--- config.mk ---
export PLATFORM = ihp-sg13g2
export DESIGN_NAME = led_pattern_gen
export DESIGN_NICKNAME = d
export VERILOG_FILES = /design/src/rtl/led_pattern_pkg.sv /design/src/rtl/led_prescaler.sv /design/src/rtl/led_pattern_gen.sv
export SDC_FILE = /design/constraint.sdc
export NUM_CORES = 1
export LEC_CHECK = 0
export BUFFER_PORTS_ARGS = -buffer_cell sg13g2_buf_2
export CORE_UTILIZATION = 50
export CTS_CLUSTER_SIZE = 4
export DETAILED_ROUTE_END_ITERATION = 8
export PLACE_DENSITY = 0.69
export SLEW_MARGIN = 30
export SYNTH_ARGS = -nofsm -noshare
export SYNTH_HDL_FRONTEND = slang
export SYNTH_HIERARCHICAL = 1
export SYNTH_SLANG_ARGS = --single-unit
export TNS_END_PERCENT = 100
--- constraint.sdc ---
create_clock -name CLK -period 3.3 [get_ports CLK]
set_clock_uncertainty 0.15 [all_clocks]
set_input_delay 0.66 -clock CLK [delete_from_list [all_inputs] [get_ports CLK]]
set_output_delay 0.66 -clock CLK [all_outputs]
set_load 0.1 [all_outputs]
--- src/rtl/led_pattern_pkg.sv ---
// Shared types for the LED pattern generator: pattern modes and sweep direction.
// Latency: n/a (types only).
// Backpressure: n/a.
package led_pattern_pkg;

   // Pattern selected by MODE; encoding matches the 2-bit MODE input.
   typedef enum logic [1:0] {
      MODE_BLINK,
      MODE_CHASE,
      MODE_BOUNCE,
      MODE_BREATHE
   } mode_e;

   // Sweep direction shared by the bounce position and the breathe duty.
   typedef enum logic {
      DIR_UP,
      DIR_DOWN
   } dir_e;

endpackage

--- src/rtl/led_prescaler.sv ---
// Step prescaler: free-running modulo-DIV counter producing one TICK per DIV enabled cycles.
// Latency: TICK is combinational from the registered count (high while cnt == DIV-1).
// Backpressure: none; ENABLE=0 holds the count and forces TICK low.
// Ports: CLK clock, RST async active-high reset, ENABLE run/freeze, TICK step strobe.
module led_prescaler #(
   parameter int DIV = 64
) (
   input  logic CLK,
   input  logic RST,
   input  logic ENABLE,
   output logic TICK
);

   localparam int CW = $clog2(DIV);
   localparam logic [CW-1:0] CNT_LAST = CW'(DIV - 1);

   logic [CW-1:0] cnt_q;
   logic [CW-1:0] cnt_d;

   always_comb begin
      cnt_d = cnt_q;
      if (ENABLE) begin
         cnt_d = (cnt_q == CNT_LAST) ? '0 : cnt_q + CW'(1);
      end
   end

   always_ff @(posedge CLK or posedge RST) begin
      if (RST) begin
         cnt_q <= '0;
      end else begin
         cnt_q <= cnt_d;
      end
   end

   assign TICK = ENABLE && (cnt_q == CNT_LAST);

endmodule

--- src/rtl/led_pattern_gen.sv ---
// LED pattern generator: blink, chase, bounce or PWM breathe, stepped by a shared prescaler tick.
// Latency: LED is registered; a tick (or MODE change sampled at a tick) shows on LED after that edge.
// Backpressure: none; ENABLE=0 freezes every counter, LED, and holds STEP low.
// Ports: CLK clock, RST async active-high reset, ENABLE run/freeze, MODE requested pattern,
//        LED registered drive (1 = on), STEP high in the cycle a step tick occurs.
module led_pattern_gen
   import led_pattern_pkg::*;
#(
   parameter int N_LEDS = 8,
   parameter int DIV    = 64,
   parameter int PWM_W  = 4
) (
   input  logic              CLK,
   input  logic              RST,
   input  logic              ENABLE,
   input  logic [1:0]        MODE,
   output logic [N_LEDS-1:0] LED,
   output logic              STEP
);

   localparam int PW = (N_LEDS > 1) ? $clog2(N_LEDS) : 1;
   localparam logic [PW-1:0]    POS_LAST = PW'(N_LEDS - 1);
   localparam logic [PWM_W-1:0] DUTY_MAX = '1;

   logic              tick;
   mode_e             mode_req;
   mode_e             mode_q,  mode_d;
   dir_e              dir_q,   dir_d;
   logic [PW-1:0]     pos_q,   pos_d;
   logic [PWM_W-1:0]  duty_q,  duty_d;
   logic [PWM_W-1:0]  pwm_q,   pwm_d;
   logic [N_LEDS-1:0] led_q,   led_d;

   led_prescaler #(.DIV(DIV)) u_prescaler (
      .CLK    (CLK),
      .RST    (RST),
      .ENABLE (ENABLE),
      .TICK   (tick)
   );

   assign mode_req = mode_e'(MODE);
   assign STEP     = tick;
   assign LED      = led_q;

   always_comb begin
      mode_d = mode_q;
      dir_d  = dir_q;
      pos_d  = pos_q;
      duty_d = duty_q;
      pwm_d  = pwm_q;
      led_d  = led_q;
      if (ENABLE) begin
         if (tick && (mode_req != mode_q)) begin
            // A mode change at a tick loads the entry state instead of advancing.
            mode_d = mode_req;
            pos_d  = '0;
            dir_d  = DIR_UP;
            duty_d = '0;
            pwm_d  = '0;
            case (mode_req)
               MODE_BLINK:   led_d = '1;
               MODE_BREATHE: led_d = '0;
               default:      led_d = N_LEDS'(1);
            endcase
         end else begin
            case (mode_q)
               MODE_BLINK: begin
                  if (tick) led_d = ~led_q;
               end
               MODE_CHASE: begin
                  if (tick) begin
                     pos_d = (pos_q == POS_LAST) ? '0 : pos_q + PW'(1);
                     led_d = N_LEDS'(1) << pos_d;
                  end
               end
               MODE_BOUNCE: begin
                  if (tick) begin
                     // A single LED has nowhere to move; it stays lit at position 0.
                     if (N_LEDS == 1)          pos_d = '0;
                     else if (dir_q == DIR_UP) pos_d = pos_q + PW'(1);
                     else                      pos_d = pos_q - PW'(1);
                     // Turning on arrival lights each end LED for exactly one step per sweep.
                     if ((N_LEDS > 1) && (pos_d == POS_LAST)) dir_d = DIR_DOWN;
                     else if (pos_d == '0)                    dir_d = DIR_UP;
                     led_d = N_LEDS'(1) << pos_d;
                  end
               end
               MODE_BREATHE: begin
                  pwm_d = pwm_q + PWM_W'(1);
                  led_d = {N_LEDS{pwm_q < duty_q}};
                  if (tick) begin
                     duty_d = (dir_q == DIR_UP) ? duty_q + PWM_W'(1) : duty_q - PWM_W'(1);
                     if (duty_d == DUTY_MAX) dir_d = DIR_DOWN;
                     else if (duty_d == '0)  dir_d = DIR_UP;
                  end
               end
               default: ;
            endcase
         end
      end
   end

   always_ff @(posedge CLK or posedge RST) begin
      if (RST) begin
         mode_q <= MODE_BLINK;
         dir_q  <= DIR_UP;
         pos_q  <= '0;
         duty_q <= '0;
         pwm_q  <= '0;
         led_q  <= '0;
      end else begin
         mode_q <= mode_d;
         dir_q  <= dir_d;
         pos_q  <= pos_d;
         duty_q <= duty_d;
         pwm_q  <= pwm_d;
         led_q  <= led_d;
      end
   end

endmodule

--- ihp-sg13g2_excerpts/config.mk ---
# From ihp-sg13g2/config.mk (excerpt)
# A value set with ?= is a default, which the design's own settings replace.
export DONT_USE_CELLS += \
sg13g2_lgcp_1 \
sg13g2_sighold \
sg13g2_slgcp_1 \
sg13g2_dfrbp_2
export CORE_MARGIN ?= 17.5
export PLACE_DENSITY ?= 0.65
export MIN_ROUTING_LAYER    ?= Metal2
export MAX_ROUTING_LAYER    ?= Metal5
--- ihp-sg13g2_excerpts/tech.lef ---
# From ihp-sg13g2/lef/sg13g2_tech.lef (excerpt)
LAYER Metal1
  TYPE ROUTING ;
  DIRECTION HORIZONTAL ;
  PITCH 0.42 ;
  WIDTH 0.16 ;
END Metal1
LAYER Metal2
  TYPE ROUTING ;
  DIRECTION VERTICAL ;
  PITCH 0.48 ;
  WIDTH 0.20 ;
END Metal2
LAYER Metal3
  TYPE ROUTING ;
  DIRECTION HORIZONTAL ;
  PITCH 0.42 ;
  WIDTH 0.20 ;
END Metal3
LAYER Metal4
  TYPE ROUTING ;
  DIRECTION VERTICAL ;
  PITCH 0.48 ;
  WIDTH 0.20 ;
END Metal4
LAYER Metal5
  TYPE ROUTING ;
  DIRECTION HORIZONTAL ;
  PITCH 0.42 ;
  WIDTH 0.20 ;
END Metal5
# From ihp-sg13g2/lef/sg13g2_stdcell.lef (excerpt)
SITE CoreSite
  CLASS CORE ;
  SIZE 0.48 BY 3.78 ;
END CoreSite
--- ihp-sg13g2_excerpts/setRC.tcl ---
# From ihp-sg13g2/setRC.tcl (excerpt)
# kohm/um and pF/um, for estimates until the routed wires are extracted.
set_layer_rc -layer Metal2 -resistance 2.53519E-03 -capacitance 1.69121E-04
set_layer_rc -layer Metal3 -resistance 1.54329E-03 -capacitance 1.82832E-04
set_layer_rc -layer Metal4 -resistance 6.31424E-04 -capacitance 1.66454E-04
set_layer_rc -layer Metal5 -resistance 6.84051E-04 -capacitance 8.57431E-05
set_wire_rc -signal -resistance 2.07259E-03 -capacitance 1.73072E-04
set_wire_rc -clock -resistance 2.48603E-03 -capacitance 1.44812E-04
--- ihp-sg13g2_excerpts/cells.lib ---
/* Parts of the Liberty data used for synthesis and timing (excerpt, values as in the source). It
   holds, for a selection of cell families, the type with the most instances after synthesis of the
   first run. It also covers part of the worst setup path after layout of the first run. Delay
   tables are given for some arcs of that path, cut to the rows and columns near its slews and
   loads. The other tables are samples, cut to their first index points. Other cells, attributes and
   tables are omitted. */
/* ihp-sg13g2/lib/sg13g2_stdcell_typ_1p20V_25C.lib */
library (sg13g2_stdcell_typ_1p20V_25C) {
  delay_model : table_lookup;
  capacitive_load_unit (1,pf);
  leakage_power_unit : "1pW";
  time_unit : "1ns";
  voltage_unit : "1V";
  nom_temperature : 25;
  nom_voltage : 1.2;
  operating_conditions (sg13g2_stdcell_typ_1p20V_25C) {
    process : 1;
    temperature : 25;
    voltage : 1.2;
  }
  power_lut_template (POWER_7x7ds1) {
    variable_1 : input_transition_time;
    variable_2 : total_output_net_capacitance;
  }
  lu_table_template (TIMING_DELAY_7x7ds1) {
    variable_1 : input_net_transition;
    variable_2 : total_output_net_capacitance;
  }
  power_lut_template (passive_POWER_7x1ds1) {
    variable_1 : input_transition_time;
  }
  cell (sg13g2_a21oi_1) {
    area : 9.072;
    cell_leakage_power : 114.477;
    pin (Y) {
      direction : "output";
      function : "!((A1*A2)+B1)";
      max_capacitance : 0.3;
    }
    pin (A1) {
      direction : "input";
      capacitance : 0.00301392;
      rise_capacitance : 0.00298592;
      fall_capacitance : 0.00304192;
    }
    pin (A2) {
      direction : "input";
      capacitance : 0.00304949;
      rise_capacitance : 0.00309582;
      fall_capacitance : 0.00300316;
    }
    pin (B1) {
      direction : "input";
      capacitance : 0.00287829;
      rise_capacitance : 0.0029488;
      fall_capacitance : 0.00280779;
    }
  }
  cell (sg13g2_and2_1) {
    area : 9.072;
    pin (X) {
      direction : "output";
      function : "(A*B)";
      max_capacitance : 0.3;
      timing () {
        related_pin : "B";
        timing_sense : positive_unate;
        timing_type : combinational;
        cell_rise (TIMING_DELAY_7x7ds1) {
          index_1 ("0.0186, 0.0966, 0.174");
          index_2 ("0.001, 0.0234, 0.039");
          values ( \
            "0.0708644, 0.139707, 0.183297", \
            "0.101782, 0.171414, 0.21506", \
            "0.12286, 0.19369, 0.237393" \
          );
        }
      }
    }
    pin (A) {
      direction : "input";
      capacitance : 0.00254256;
      rise_capacitance : 0.00254437;
      fall_capacitance : 0.00254074;
    }
    pin (B) {
      direction : "input";
      capacitance : 0.00253612;
      rise_capacitance : 0.0025895;
      fall_capacitance : 0.00248274;
    }
  }
  cell (sg13g2_and3_1) {
    area : 12.7008;
    pin (X) {
      direction : "output";
      function : "(A*B*C)";
      max_capacitance : 0.3;
      timing () {
        related_pin : "C";
        timing_sense : positive_unate;
        timing_type : combinational;
        cell_rise (TIMING_DELAY_7x7ds1) {
          index_1 ("0.0186, 0.0966");
          index_2 ("0.001, 0.0234, 0.039");
          values ( \
            "0.102966, 0.178324, 0.22243", \
            "0.132, 0.208011, 0.252019" \
          );
        }
      }
    }
    pin (A) {
      direction : "input";
      capacitance : 0.00253572;
      rise_capacitance : 0.0025286;
      fall_capacitance : 0.00254283;
    }
    pin (B) {
      direction : "input";
      capacitance : 0.00251441;
      rise_capacitance : 0.00255653;
      fall_capacitance : 0.00247229;
    }
    pin (C) {
      direction : "input";
      capacitance : 0.00252248;
      rise_capacitance : 0.00257661;
      fall_capacitance : 0.00246835;
    }
  }
  cell (sg13g2_and4_1) {
    area : 14.5152;
    pin (X) {
      direction : "output";
      function : "(A*B*C*D)";
      max_capacitance : 0.3;
      timing () {
        related_pin : "B";
        timing_sense : positive_unate;
        timing_type : combinational;
        cell_rise (TIMING_DELAY_7x7ds1) {
          index_1 ("0.0186, 0.0966");
          index_2 ("0.001, 0.0234");
          values ( \
            "0.127583, 0.210797", \
            "0.157046, 0.240545" \
          );
        }
      }
    }
    pin (A) {
      direction : "input";
      capacitance : 0.00236977;
      rise_capacitance : 0.0023564;
      fall_capacitance : 0.00238314;
    }
    pin (B) {
      direction : "input";
      capacitance : 0.00249579;
      rise_capacitance : 0.00253026;
      fall_capacitance : 0.00246131;
    }
    pin (C) {
      direction : "input";
      capacitance : 0.00249119;
      rise_capacitance : 0.00253497;
      fall_capacitance : 0.00244741;
    }
    pin (D) {
      direction : "input";
      capacitance : 0.00249915;
      rise_capacitance : 0.00255237;
      fall_capacitance : 0.00244592;
    }
  }
  cell (sg13g2_buf_2) {
    area : 9.072;
    pin (X) {
      direction : "output";
      function : "A";
      max_capacitance : 0.6;
      timing () {
        related_pin : "A";
        timing_sense : positive_unate;
        timing_type : combinational;
        cell_rise (TIMING_DELAY_7x7ds1) {
          index_1 ("0.0186, 0.0966, 0.174");
          index_2 ("0.001, 0.0468, 0.078, 0.1296, 0.216");
          values ( \
            "0.0560683, 0.126202, 0.169967, 0.241918, 0.362315", \
            "0.0935084, 0.164723, 0.20844, 0.280341, 0.400506", \
            "0.117733, 0.190429, 0.234213, 0.306203, 0.42641" \
          );
        }
      }
    }
    pin (A) {
      direction : "input";
      capacitance : 0.00261926;
      rise_capacitance : 0.002663;
      fall_capacitance : 0.00257552;
    }
  }
  cell (sg13g2_dfrbpq_1) {
    area : 48.9888;
    cell_leakage_power : 510.516;
    pin (Q) {
      direction : "output";
      function : "IQ";
      max_capacitance : 0.3;
    }
    pin (CLK) {
      direction : "input";
      capacitance : 0.00276968;
      rise_capacitance : 0.00296935;
      fall_capacitance : 0.00253673;
      internal_power () {
        rise_power (passive_POWER_7x1ds1) {
          index_1 ("0.0186, 0.0966, 0.174");
          values ( \
            "0.0110468, 0.0106605, 0.0106869" \
          );
        }
      }
    }
    pin (D) {
      direction : "input";
      capacitance : 0.00141962;
      rise_capacitance : 0.00140953;
      fall_capacitance : 0.00142972;
    }
    pin (RESET_B) {
      direction : "input";
      capacitance : 0.00508666;
      rise_capacitance : 0.00509659;
      fall_capacitance : 0.00507838;
    }
    ff (IQ,IQN) {
      clear : "RESET_B'";
      clocked_on : "CLK";
      next_state : "D";
    }
  }
  cell (sg13g2_inv_1) {
    area : 5.4432;
    cell_leakage_power : 63.0032;
    pin (Y) {
      direction : "output";
      function : "!(A)";
      max_capacitance : 0.3;
    }
    pin (A) {
      direction : "input";
      capacitance : 0.00286745;
      rise_capacitance : 0.0029192;
      fall_capacitance : 0.00281571;
    }
  }
  cell (sg13g2_nand2_1) {
    area : 7.2576;
    cell_leakage_power : 81.2456;
    pin (Y) {
      direction : "output";
      function : "!(A*B)";
      max_capacitance : 0.3;
    }
    pin (A) {
      direction : "input";
      capacitance : 0.00288593;
      rise_capacitance : 0.00292764;
      fall_capacitance : 0.00284422;
    }
    pin (B) {
      direction : "input";
      capacitance : 0.00297812;
      rise_capacitance : 0.00309603;
      fall_capacitance : 0.0028602;
    }
  }
  cell (sg13g2_o21ai_1) {
    area : 9.072;
    cell_leakage_power : 126.64;
    pin (Y) {
      direction : "output";
      function : "!((A1+A2)*B1)";
      max_capacitance : 0.3;
      internal_power () {
        related_pin : "B1";
        rise_power (POWER_7x7ds1) {
          index_1 ("0.0186, 0.0966");
          index_2 ("0.001, 0.0234");
          values ( \
            "0.00172614, 0.00224959", \
            "0.00156982, 0.00200902" \
          );
        }
      }
    }
    pin (A1) {
      direction : "input";
      capacitance : 0.00337155;
      rise_capacitance : 0.00346418;
      fall_capacitance : 0.00327892;
    }
    pin (A2) {
      direction : "input";
      capacitance : 0.0033406;
      rise_capacitance : 0.00352754;
      fall_capacitance : 0.00315366;
    }
    pin (B1) {
      direction : "input";
      capacitance : 0.00320963;
      rise_capacitance : 0.00329962;
      fall_capacitance : 0.00311964;
    }
  }
}
Use of the excerpt's cells after synthesis of the first run
Cells by type
  o21ai_1: number 32, area of all instances 290.3 sq um
  dfrbpq_1: number 28, area of all instances 1371.7 sq um
  inv_1: number 19, area of all instances 103.4 sq um
  nand2_1: number 15, area of all instances 108.9 sq um
  a21oi_1: number 14, area of all instances 127.0 sq um
  buf_2: number 7, area of all instances 63.5 sq um
  and3_1: number 3, area of all instances 38.1 sq um
  and2_1: number 3, area of all instances 27.2 sq um
  and4_1: number 1, area of all instances 14.5 sq um
  other types (23): number 118, area of all instances 1347.6 sq um
  total: number 240, area of all instances 3492.2 sq um

Slew, load and delay along the final worst setup path of the first run
With extracted wires. A load is pins plus wire; the timer also models wire resistance, so a delay can differ from the table's value at that load.
Launch
  kind: input to output
  arrival at the input port: 0.6600 ns
Arcs
  buf_2: arc A -> X, edges rise -> rise, wire delay to the input 0.0000 ns, input slew 0.0001 ns, load capacitance 0.0377 pF, arc delay 0.1028 ns
  and4_1: arc B -> X, edges rise -> rise, wire delay to the input 0.0004 ns, input slew 0.0852 ns, load capacitance 0.0140 pF, arc delay 0.2012 ns
  and3_1: arc C -> X, edges rise -> rise, wire delay to the input 0.0001 ns, input slew 0.0797 ns, load capacitance 0.0107 pF, arc delay 0.1586 ns
  and2_1: arc B -> X, edges rise -> rise, wire delay to the input 0.0001 ns, input slew 0.0602 ns, load capacitance 0.0215 pF, arc delay 0.1506 ns
  buf_2: arc A -> X, edges rise -> rise, wire delay to the input 0.0001 ns, input slew 0.0972 ns, load capacitance 0.1026 pF, arc delay 0.2418 ns
At the end point
  data arrival time: 1.5173 ns
  data required time: 2.4900 ns
  setup slack: 0.9727 ns

==> metrics.cfg, run 1 <==
[finish]
fin_nets = 266
syn2layout_area_growth_pct = 2.86
final_layout_size_suffix_gt1_frac = 0.0849
antenna_cells = 0

[global_routing]
grt_pass1_wl_mm = 9.86
grt_pass1_vias = 1736
antenna_found_initial = 0
overflow = 0
grt_max_degree = 9
grtUsageTotal = 0.0605

[clock_tree]
clock_path_buffers = 2
cts_buffers = 5
cts_max_level = 2
post_cts_resized = 0
cts_tree = built
cts_setup_buffers = 0
clkSinkCount = 28
insertion_delay_ns = 0.19
cts_root_buffer = buf_4
cts_hold_buf = 0
clkTransAtPathRegs_ns = 0.05

[power_and_ir_drop]
p_clk_frac = 0.143
cellInternalPower_w = 0.000644
switching_share = 0.261
p_sw_w = 0.000228
powerDensity_mw_per_mm2 = 243
worst_ir_drop_vdd_mv = 1.85
power_frac_seq = 0.635
power.leakage_nw = 198
p_comb_frac = 0.222

[logic_synthesis]
synthTopCellsByArea = dfrbpq_1 (39%), o21ai_1 (8.3%), a22oi_1 (4.0%)
yosys.cell_types.count = 32
synth.yosys.seq_area_share = 0.393
synth_top_area_cell = dfrbpq_1
synth_warnings = 4
synth_nets = 245
avgSynthCellArea_sq_um = 14.6
ys_seq_elements = 28
syn_inst = 240
yosysTopAreaCellShare = 0.393
netlist_area_sq_mm = 0.00349

[timing]
holdWs_ns = 0.136
fmax_ghz = 0.430
drv_fanout = 0
slew_headroom = 0.847
slew_violations = 0
finalHoldViolations = 0
tightest_slew_ns = 0.383
post-route-period-util = 0.705
tns_ns = 0
fin_crit_ns = 2.33
rsz0062_at_grt = false
finalSetupViolations = 0

[die]
start_util = 0.530
num_io_pins = 14
rows = 21
tapCellCount = 0
die_y_um = 119
core_sq_mm = 0.00659
die_w_um = 119
die_area_sq_mm = 0.0141

[route]
totalWireLength_mm = 5.80
first_pass_iters = 4
drt-wirelength-per-cell_um = 22.4
routed-via-count = 1693
ant_nets = 0
via_per_inst = 6.54
first_iter_violations = 105
drcViolationCount = 0

[critical_path]
critical_path_class = in -> out
cp_max_fo = 8
end_kind = output pin
ff2ff_setup_slack_ns = 1.50
worstSetupStartpoint = ENABLE
crit_path_max_incr_delay_ns = 0.24
cp_slowest_cell = buf_2
cp_cell_sequence = buf_2 -> and4_1 -> and3_1 -> and2_1 -> buf_2
reg2reg_from = u_prescaler/cnt_q[0]$_DFFE_PP0P_
setup.worst_path.start_class = input port
crit_required_ns = 2.49
cp_common_cell = buf_2
arrival_ns = 1.52

[worst_hold_path]
min_path_type = reg -> reg
hold_start = u_prescaler/cnt_q[2]$_DFFE_PP0P_

[placed_design]
routabilityCongestion = 0.461
portBuffers = 13
dp_hpwl_mm = 4.43

[flow_run]
drv_cap = 0

[status]
outcome = finished clean

kinds of logic after synthesis:
logic type	synth area share
DFF	0.393
and+or+nand+nor	0.231
muxes	0.0208
AOI/OAI and AO/OA	0.212
buffers and inverters	0.0930
xor gates and xnor gates	0.0499
cells in the final DEF (no fill, tap or decap), drive strengths merged:
master and instances:
buf 36, o21ai 32, dfrbpq 28, inv 19
nand2 16, a21oi 15, nor2b 14, a22oi 13
nand3 10, nor2 10, a221oi 9, or2 7
nor3 7, xnor2 7, nand2b 7, xor2 5
mux2 4, nand4 4, nor4 4, and2 3
a21o 3, and3 3, nand3b 2, and4 1
metrics by stage:
step	worst slack (ns)	power (W)	std cells	utilization	instance area (sq um)
2_1_floorplan	0.937	0.000718	240	-	3490
3_3_place_gp	1.00	0.000752	254	0.534	3520
3_5_place_dp	0.961	0.000755	254	0.534	3520
4_1_cts	0.977	0.000879	259	0.545	3590
5_1_grt	0.908	0.000905	259	0.545	3590
6_report	0.973	0.000872	259	0.545	3590
worst max-delay path: cells and delay by family:
kind / cells / cell delay (ns)
simple gates: 3 / 0.51
buf+inv: 2 / 0.34
cells in the mapped netlist, drive strengths merged:
cell type  count
a21o           3
a21oi         15
a221oi         9
a22oi         13
and2           3
and3           3
and4           1
buf           17
dfrbpq        28
inv           19
mux2           4
nand2         16
nand2b         7
nand3         10
nand3b         2
nand4          4
nor2          10
nor2b         14
nor3           7
nor4           4
o21ai         32
or2            7
xnor2          7
xor2           5
area by class of cell:
type                            count  area, sq um
Fill cell                         397         3000
Multi-Input combinational cell    176         1800
Sequential cell                    28         1370
Timing Repair Buffer               31          249
Inverter                           19          103
Clock buffer                        5         72.6
flip-flops by register name (all words and copies together) (netlist names):
name,flops
dir_q,1
pos_q,3
duty_q,4
mode_q,2
pwm_q,4
LED,8
u_prescaler/cnt_q,6
path summary, 6_finish.rpt:
kind	to	cells past startpoint
worst max-delay path	STEP	5
worst min-delay path	u_prescaler/cnt_q[2]$_DFFE_PP0P_	1
worst max register to register	LED[2]$_DFFE_PP0P_	7
worst min register to register	u_prescaler/cnt_q[2]$_DFFE_PP0P_	1
max in group asynchronous	pos_q[0]$_DFFE_PP0P_	4
min in group asynchronous	LED[7]$_DFFE_PP0P_	2
power by group through the flow:
stage	logic (W)	clock network [W]	registers, W
floorplan	0.0000923	0	0.000626
global placement	0.000193	0	0.000559
detailed placement	0.000194	0	0.000560
CTS	0.000195	0.000130	0.000554
global route	0.000208	0.000140	0.000558
finish	0.000194	0.000124	0.000554
routing by layer:
layer   vias up  wire (um)  track usage
Metal1      902          -            -
Metal2      777       3070        0.154
Metal3       14       2650       0.0949
Metal4        0         79            0
Metal5        -          0            0
No activity file was read; power rests on OpenSTA's default activity.
==> inputs of run 2 (changes only) <==
- ABC_AREA: not set -> 1
- PLACE_DENSITY: 0.69 -> 0.72
- clock period: 3.3 -> 2.1 ns (I/O delays scaled with it)
==> run 2 against run 1 <==
Worst setup slack lost 0.65 ns; first-iteration DRC count shrank 16%; synthesized area is 5.7% lower; critical endpoint unchanged; largest power group unchanged; combinational power grew 140%; utilization is 0.79 points lower; clock power rose by 60%; largest cell class unchanged; critical path type unchanged; non-clock buffer count down 14; final area is 4.3% lower; flip-flop and latch count stayed put; routed wire length shrank 15%; via count down 9.9%; sequential share of layout area is 1.7 points higher.
==> metrics.cfg, run 2 <==
[clock_tree]
cts_root_buffer = buf_4
post_cts_resized = 0
cts_max_level = 2
cts_setup_buffers = 0
insertion_delay_ns = 0.20
clock_path_buffers = 2
clkSinkCount = 28
clkTransAtPathRegs_ns = 0.05
cts_buffers = 5
cts_tree = built
cts_hold_buf = 0

[die]
start_util = 0.514
die_w_um = 116
rows = 21
tapCellCount = 0
num_io_pins = 14
die_y_um = 116
core_sq_mm = 0.00640
die_area_sq_mm = 0.0135

[logic_synthesis]
netlist_area_sq_mm = 0.00329
synth_warnings = 4
synth_most_common_cell = nand2_1
synthTopCellsByArea = dfrbpq_1 (42%), nand2_1 (11%), a21oi_1 (8.3%)
ys.flop_type = dfrbpq_1
ys_top_cells_by_count = nand2_1 (51), a21oi_1 (30), dfrbpq_1 (28), nor2_1 (28), inv_1 (26)
yosysTopAreaCellShare = 0.417
ys_seq_elements = 28
synth.yosys.seq_area_share = 0.417
yosys.cell_types.count = 23
avgSynthCellArea_sq_um = 13.5
syn_inst = 244
synth_top_area_cell = dfrbpq_1
synth_nets = 249

[placed_design]
dpl-instance-area_sq_mm = 0.00337
dp_hpwl_mm = 3.91
routabilityCongestion = 0.476
portBuffers = 13

[route]
first_iter_violations = 88
routed-via-count = 1526
via_per_inst = 5.80
first_pass_iters = 4
drcViolationCount = 0
drt-wirelength-per-cell_um = 18.8
ant_nets = 0
totalWireLength_mm = 4.96

[finish]
fin_nets = 270
final_layout_size_suffix_gt1_frac = 0.152
antenna_cells = 0
postLayoutCoreUtil = 0.537
final_common_cell = nand2_1
syn2layout_area_growth_pct = 4.41
largest_register_ffs = 8
mostFrequentLayoutCells = nand2_1 (51), a21oi_1 (30), dfrbpq_1 (28), nor2_1 (28), inv_1 (26)
fin_area_sq_mm = 0.00344

[timing]
rsz0062_at_grt = false
fmax_ghz = 0.564
finalSetupViolations = 0
fin_crit_ns = 1.77
tightest_slew_ns = 0.453
tns_ns = 0
holdWs_ns = 0.136
finalHoldViolations = 0
slew_violations = 0
post-route-period-util = 0.844
slew_headroom = 0.819
drv_fanout = 0

[global_routing]
globalRoutemetal3Util = 0.0879
grt_busiest_layer = Metal2
grt_pass1_wl_mm = 8.44
grtUsageTotal = 0.0533
overflow = 0
grt_use_metal2 = 0.131
grt_max_degree = 9
use_metal4 = 0
grt_pass1_vias = 1521
antenna_found_initial = 0

[flow_run]
drv_cap = 0

[critical_path]
cp_max_fo = 5
ff2ff_setup_slack_ns = 0.52
setup.worst_path.start_class = input port
r2r_end = duty_q[3]$_DFFE_PP0P_
arrival_ns = 1.20
critical_path_class = in -> out
r2r_cells = 12
reg2reg_from = u_prescaler/cnt_q[0]$_DFFE_PP0P_
crit_required_ns = 1.53
end_kind = output pin

[worst_hold_path]
hold_depth = 2
min_path_type = reg -> reg
hold_start = pwm_q[2]$_DFFE_PP0P_
holdPathEnd = pwm_q[2]$_DFFE_PP0P_

[power_and_ir_drop]
total_power_w = 0.00158
worst_ir_drop_vdd_mv = 4.28
powerDensity_mw_per_mm2 = 459
power.leakage_nw = 195

[status]
outcome = finished clean

run 2: cell count changes in the layout (fill, tap and decap cells not counted), sizes merged, moves of 8 or more:
cell,change
a22oi,-12
o21ai,-19
nand3,+12
inv,+10
nor2,+24
buf,-14
a21oi,+16
nand2,+43
a221oi,-8
nor2b,-8
run 2: cells by family after synthesis:
family | share of synthesized area
simple gates | 0.312
compound gates | 0.131
buf+inv | 0.0766
flops | 0.417
xor+xnor | 0.0529
mux | 0.0110
run 2: critical path: stages:
cell     delay (ns)
buf_2          0.08
nand2_2        0.06
nor2b_2        0.10
nand3_1        0.17
nor2b_2        0.12
buf_2          0.25
run 2: layout make-up:
| type | count | area (sq um) |
|---|---|---|
| flip-flops and latches | 28 | 1370 |
| fillers | 393 | 2960 |
| inverters | 29 | 174 |
| multi-input cells | 184 | 1670 |
| clock buffers | 5 | 72.6 |
| repair buffers | 17 | 147 |
run 2: worst max path at each step:
stage                       from  cells after the start  slack, ns               endpoint
after global placement    ENABLE                     13       0.31  duty_q[1]$_DFFE_PP0P_
after CTS                 ENABLE                      6       0.32                   STEP
after detailed placement  ENABLE                     13       0.24  duty_q[1]$_DFFE_PP0P_
final                     ENABLE                      6       0.33                   STEP
after floorplan           ENABLE                     12       0.09  duty_q[1]$_DFFE_PP0P_
after global routing      ENABLE                      6       0.22                   STEP
run 2: per-stage QoR:
step,cells,setup WS (ns)
finish,263,0.328
global route,263,0.225
CTS,263,0.318
detailed placement,258,0.240
global placement,258,0.310
floorplan,244,0.0934
run 2: per-layer routing:
metal	part of all wire	up-vias	routed length, um
Metal5	0.00081	-	4
Metal1	-	853	-
Metal4	0.0032	3	16
Metal2	0.53	661	2640
Metal3	0.46	9	2290
run 2: power by group:
group | internal [W] | total [W] | switching, W
Combinational | 0.000154 | 0.000469 | 0.000315
Sequential | 0.000856 | 0.000912 | 0.0000554
Clock | 0.0000882 | 0.000198 | 0.000110
Total | 0.00110 | 0.00158 | 0.000481
==> inputs of run 3 (changes only) <==
- ABC_AREA: 1 -> 0
- PLACE_DENSITY: 0.72 -> 0.69
- clock period: 2.1 -> 1.8 ns (I/O delays scaled with it)
==> run 3 against run 2 <==
Sequential power up 12%; utilization increased by 1.6 points; combinational power shrank 24%; clock-buffer cell count unchanged; hold slack worse by 0.0019 ns; die area grew 4.2%; sequential share of layout area down 2.3 points; flip-flop and latch count unchanged; critical path depth is 1 lower; register-to-register slack worse by 0.32 ns; clock power grew 17%; critical path type is now reg -> out; critical endpoint unchanged.
==> metrics.cfg, run 3 (synthesis results as in run 1) <==
[critical_path]
cp_max_fo = 5
arrival_ns = 1.18
crit_required_ns = 1.29
cp_cell_sequence = and4_1 -> and3_1 -> and2_2 -> buf_1 -> buf_8
setup.worst_path.start_class = flip-flop
cp_slowest_cell = dfrbpq_1
crit_path_max_incr_delay_ns = 0.22
critical_path_class = reg -> out
end_kind = output pin

[placed_design]
dp_hpwl_mm = 4.57
portBuffers = 13
routabilityCongestion = 0.455
dp_slack_ns = 0.0309
dpl-instance-area_sq_mm = 0.00358

[die]
core_sq_mm = 0.00659
die_w_um = 119
tapCellCount = 0
num_io_pins = 14
die_y_um = 119
rows = 21
die_area_sq_mm = 0.0141
start_util = 0.530

[power_and_ir_drop]
p_clk_frac = 0.145
switching_share = 0.264
p_sw_w = 0.000424
worst_ir_drop_vdd_mv = 3.31
powerDensity_mw_per_mm2 = 440
power.leakage_nw = 196
p_comb_frac = 0.223
cellInternalPower_w = 0.00118
power_frac_seq = 0.632

[clock_tree]
cts_root_buffer = buf_4
post_cts_resized = 0
clkSinkCount = 28
cts_tree = built
insertion_delay_ns = 0.19
cts_hold_buf = 0
cts_max_level = 2
clkTransAtPathRegs_ns = 0.05
cts_setup_buffers = 0
cts_buffers = 5
clock_path_buffers = 2

[finish]
final_common_cell = o21ai_1
fin_nets = 271
largest_register_ffs = 8
syn2layout_area_growth_pct = 4.47
final_layout_size_suffix_gt1_frac = 0.0947
antenna_cells = 0
fillCellCount = 391
postLayoutCoreUtil = 0.554
mostFrequentLayoutCells = o21ai_1 (32), dfrbpq_1 (28), buf_1 (22)
fin_area_sq_mm = 0.00365

[global_routing]
grt_pass1_vias = 1799
grtUsageTotal = 0.0636
grt_max_degree = 9
antenna_found_initial = 0
grt_pass1_wl_mm = 10.3
overflow = 0

[status]
outcome = finished clean

[timing]
fin_crit_ns = 1.69
drv_fanout = 0
setup_ws_ns = 0.113
fmax_ghz = 0.593
slew_violations = 0
rsz0062_at_grt = false
holdWs_ns = 0.134
finalSetupViolations = 0
slew_headroom = 0.849
finalHoldViolations = 0
post-route-period-util = 0.937
tns_ns = 0
tightest_slew_ns = 0.378

[flow_run]
drv_cap = 0

[route]
ant_nets = 0
first_pass_iters = 4
wl_metal3_mm = 2.78
drt-wirelength-per-cell_um = 23.1
via_per_inst = 6.75
wl_metal2_mm = 3.20
totalWireLength_mm = 6.09
routed-via-count = 1783
metal4WireLength_um = 113
drcViolationCount = 0
first_iter_violations = 163

[worst_hold_path]
min_path_type = reg -> reg

## run 3: changes by cell type in the layout (fill, tap and decap cells not counted), moves of 8 or more
cell | before | now
a21oi_1 | 30 | 14
a221oi_1 | 1 | 9
a22oi_1 | 1 | 13
buf_1 | 4 | 22
inv_1 | 26 | 18
nand2_1 | 51 | 15
nand3_1 | 22 | 10
nor2_1 | 28 | 9
nor2b_1 | 2 | 14
o21ai_1 | 13 | 32
## run 3: critical path, delay by kind of cell (launching register included)
family / cells / cell delay, ns
DFF: 1 / 0.22
and+or+nand+nor: 3 / 0.48
buffers and inverters: 2 / 0.28
## run 3: area by class of cell
| class | instances | area, sq um | share of cell area |
|---|---|---|---|
| inverter | 19 | 105 | 0.0288 |
| sequential | 28 | 1370 | 0.376 |
| multi-input combinational | 176 | 1800 | 0.493 |
| timing repair buffer | 36 | 301 | 0.0825 |
| clock buffer | 5 | 72.6 | 0.0199 |
## run 3: power by group through the flow
stage          logic (W)  clock network [W]  registers, W
2_1_floorplan   0.000170                  0       0.00115
3_3_place_gp    0.000356                  0       0.00103
3_5_place_dp    0.000356                  0       0.00103
4_1_cts         0.000360           0.000240       0.00102
5_1_grt         0.000387           0.000257       0.00102
6_report        0.000358           0.000232       0.00102
## run 3: worst paths after layout
check / startpoint / end / slack, ns / cells past startpoint
worst max-delay path: u_prescaler/cnt_q[0]$_DFFE_PP0P_ / STEP / 0.11 / 5
worst min-delay path: u_prescaler/cnt_q[5]$_DFFE_PP0P_ / u_prescaler/cnt_q[5]$_DFFE_PP0P_ / 0.13 / 1
worst max register to register: u_prescaler/cnt_q[0]$_DFFE_PP0P_ / LED[6]$_DFFE_PP0P_ / 0.20 / 8
worst min register to register: u_prescaler/cnt_q[5]$_DFFE_PP0P_ / u_prescaler/cnt_q[5]$_DFFE_PP0P_ / 0.13 / 1
max in group asynchronous: RST / pos_q[2]$_DFFE_PP0P_ / 0.85 / 3
min in group asynchronous: RST / LED[0]$_DFFE_PP0P_ / 0.34 / 2
## run 3: routing by layer
metal	global-route usage	up-vias	part of all wire
Metal3	0.103	38	0.46
Metal4	0.000678	0	0.019
Metal2	0.158	830	0.53
Metal1	-	915	-
Metal5	0	-	0
## run 3: metrics by stage
step	std cells	total power, W
after floorplan	240	0.00132
after CTS	264	0.00161
after detailed placement	259	0.00138
after global routing	264	0.00167
after global placement	259	0.00138
final	264	0.00161
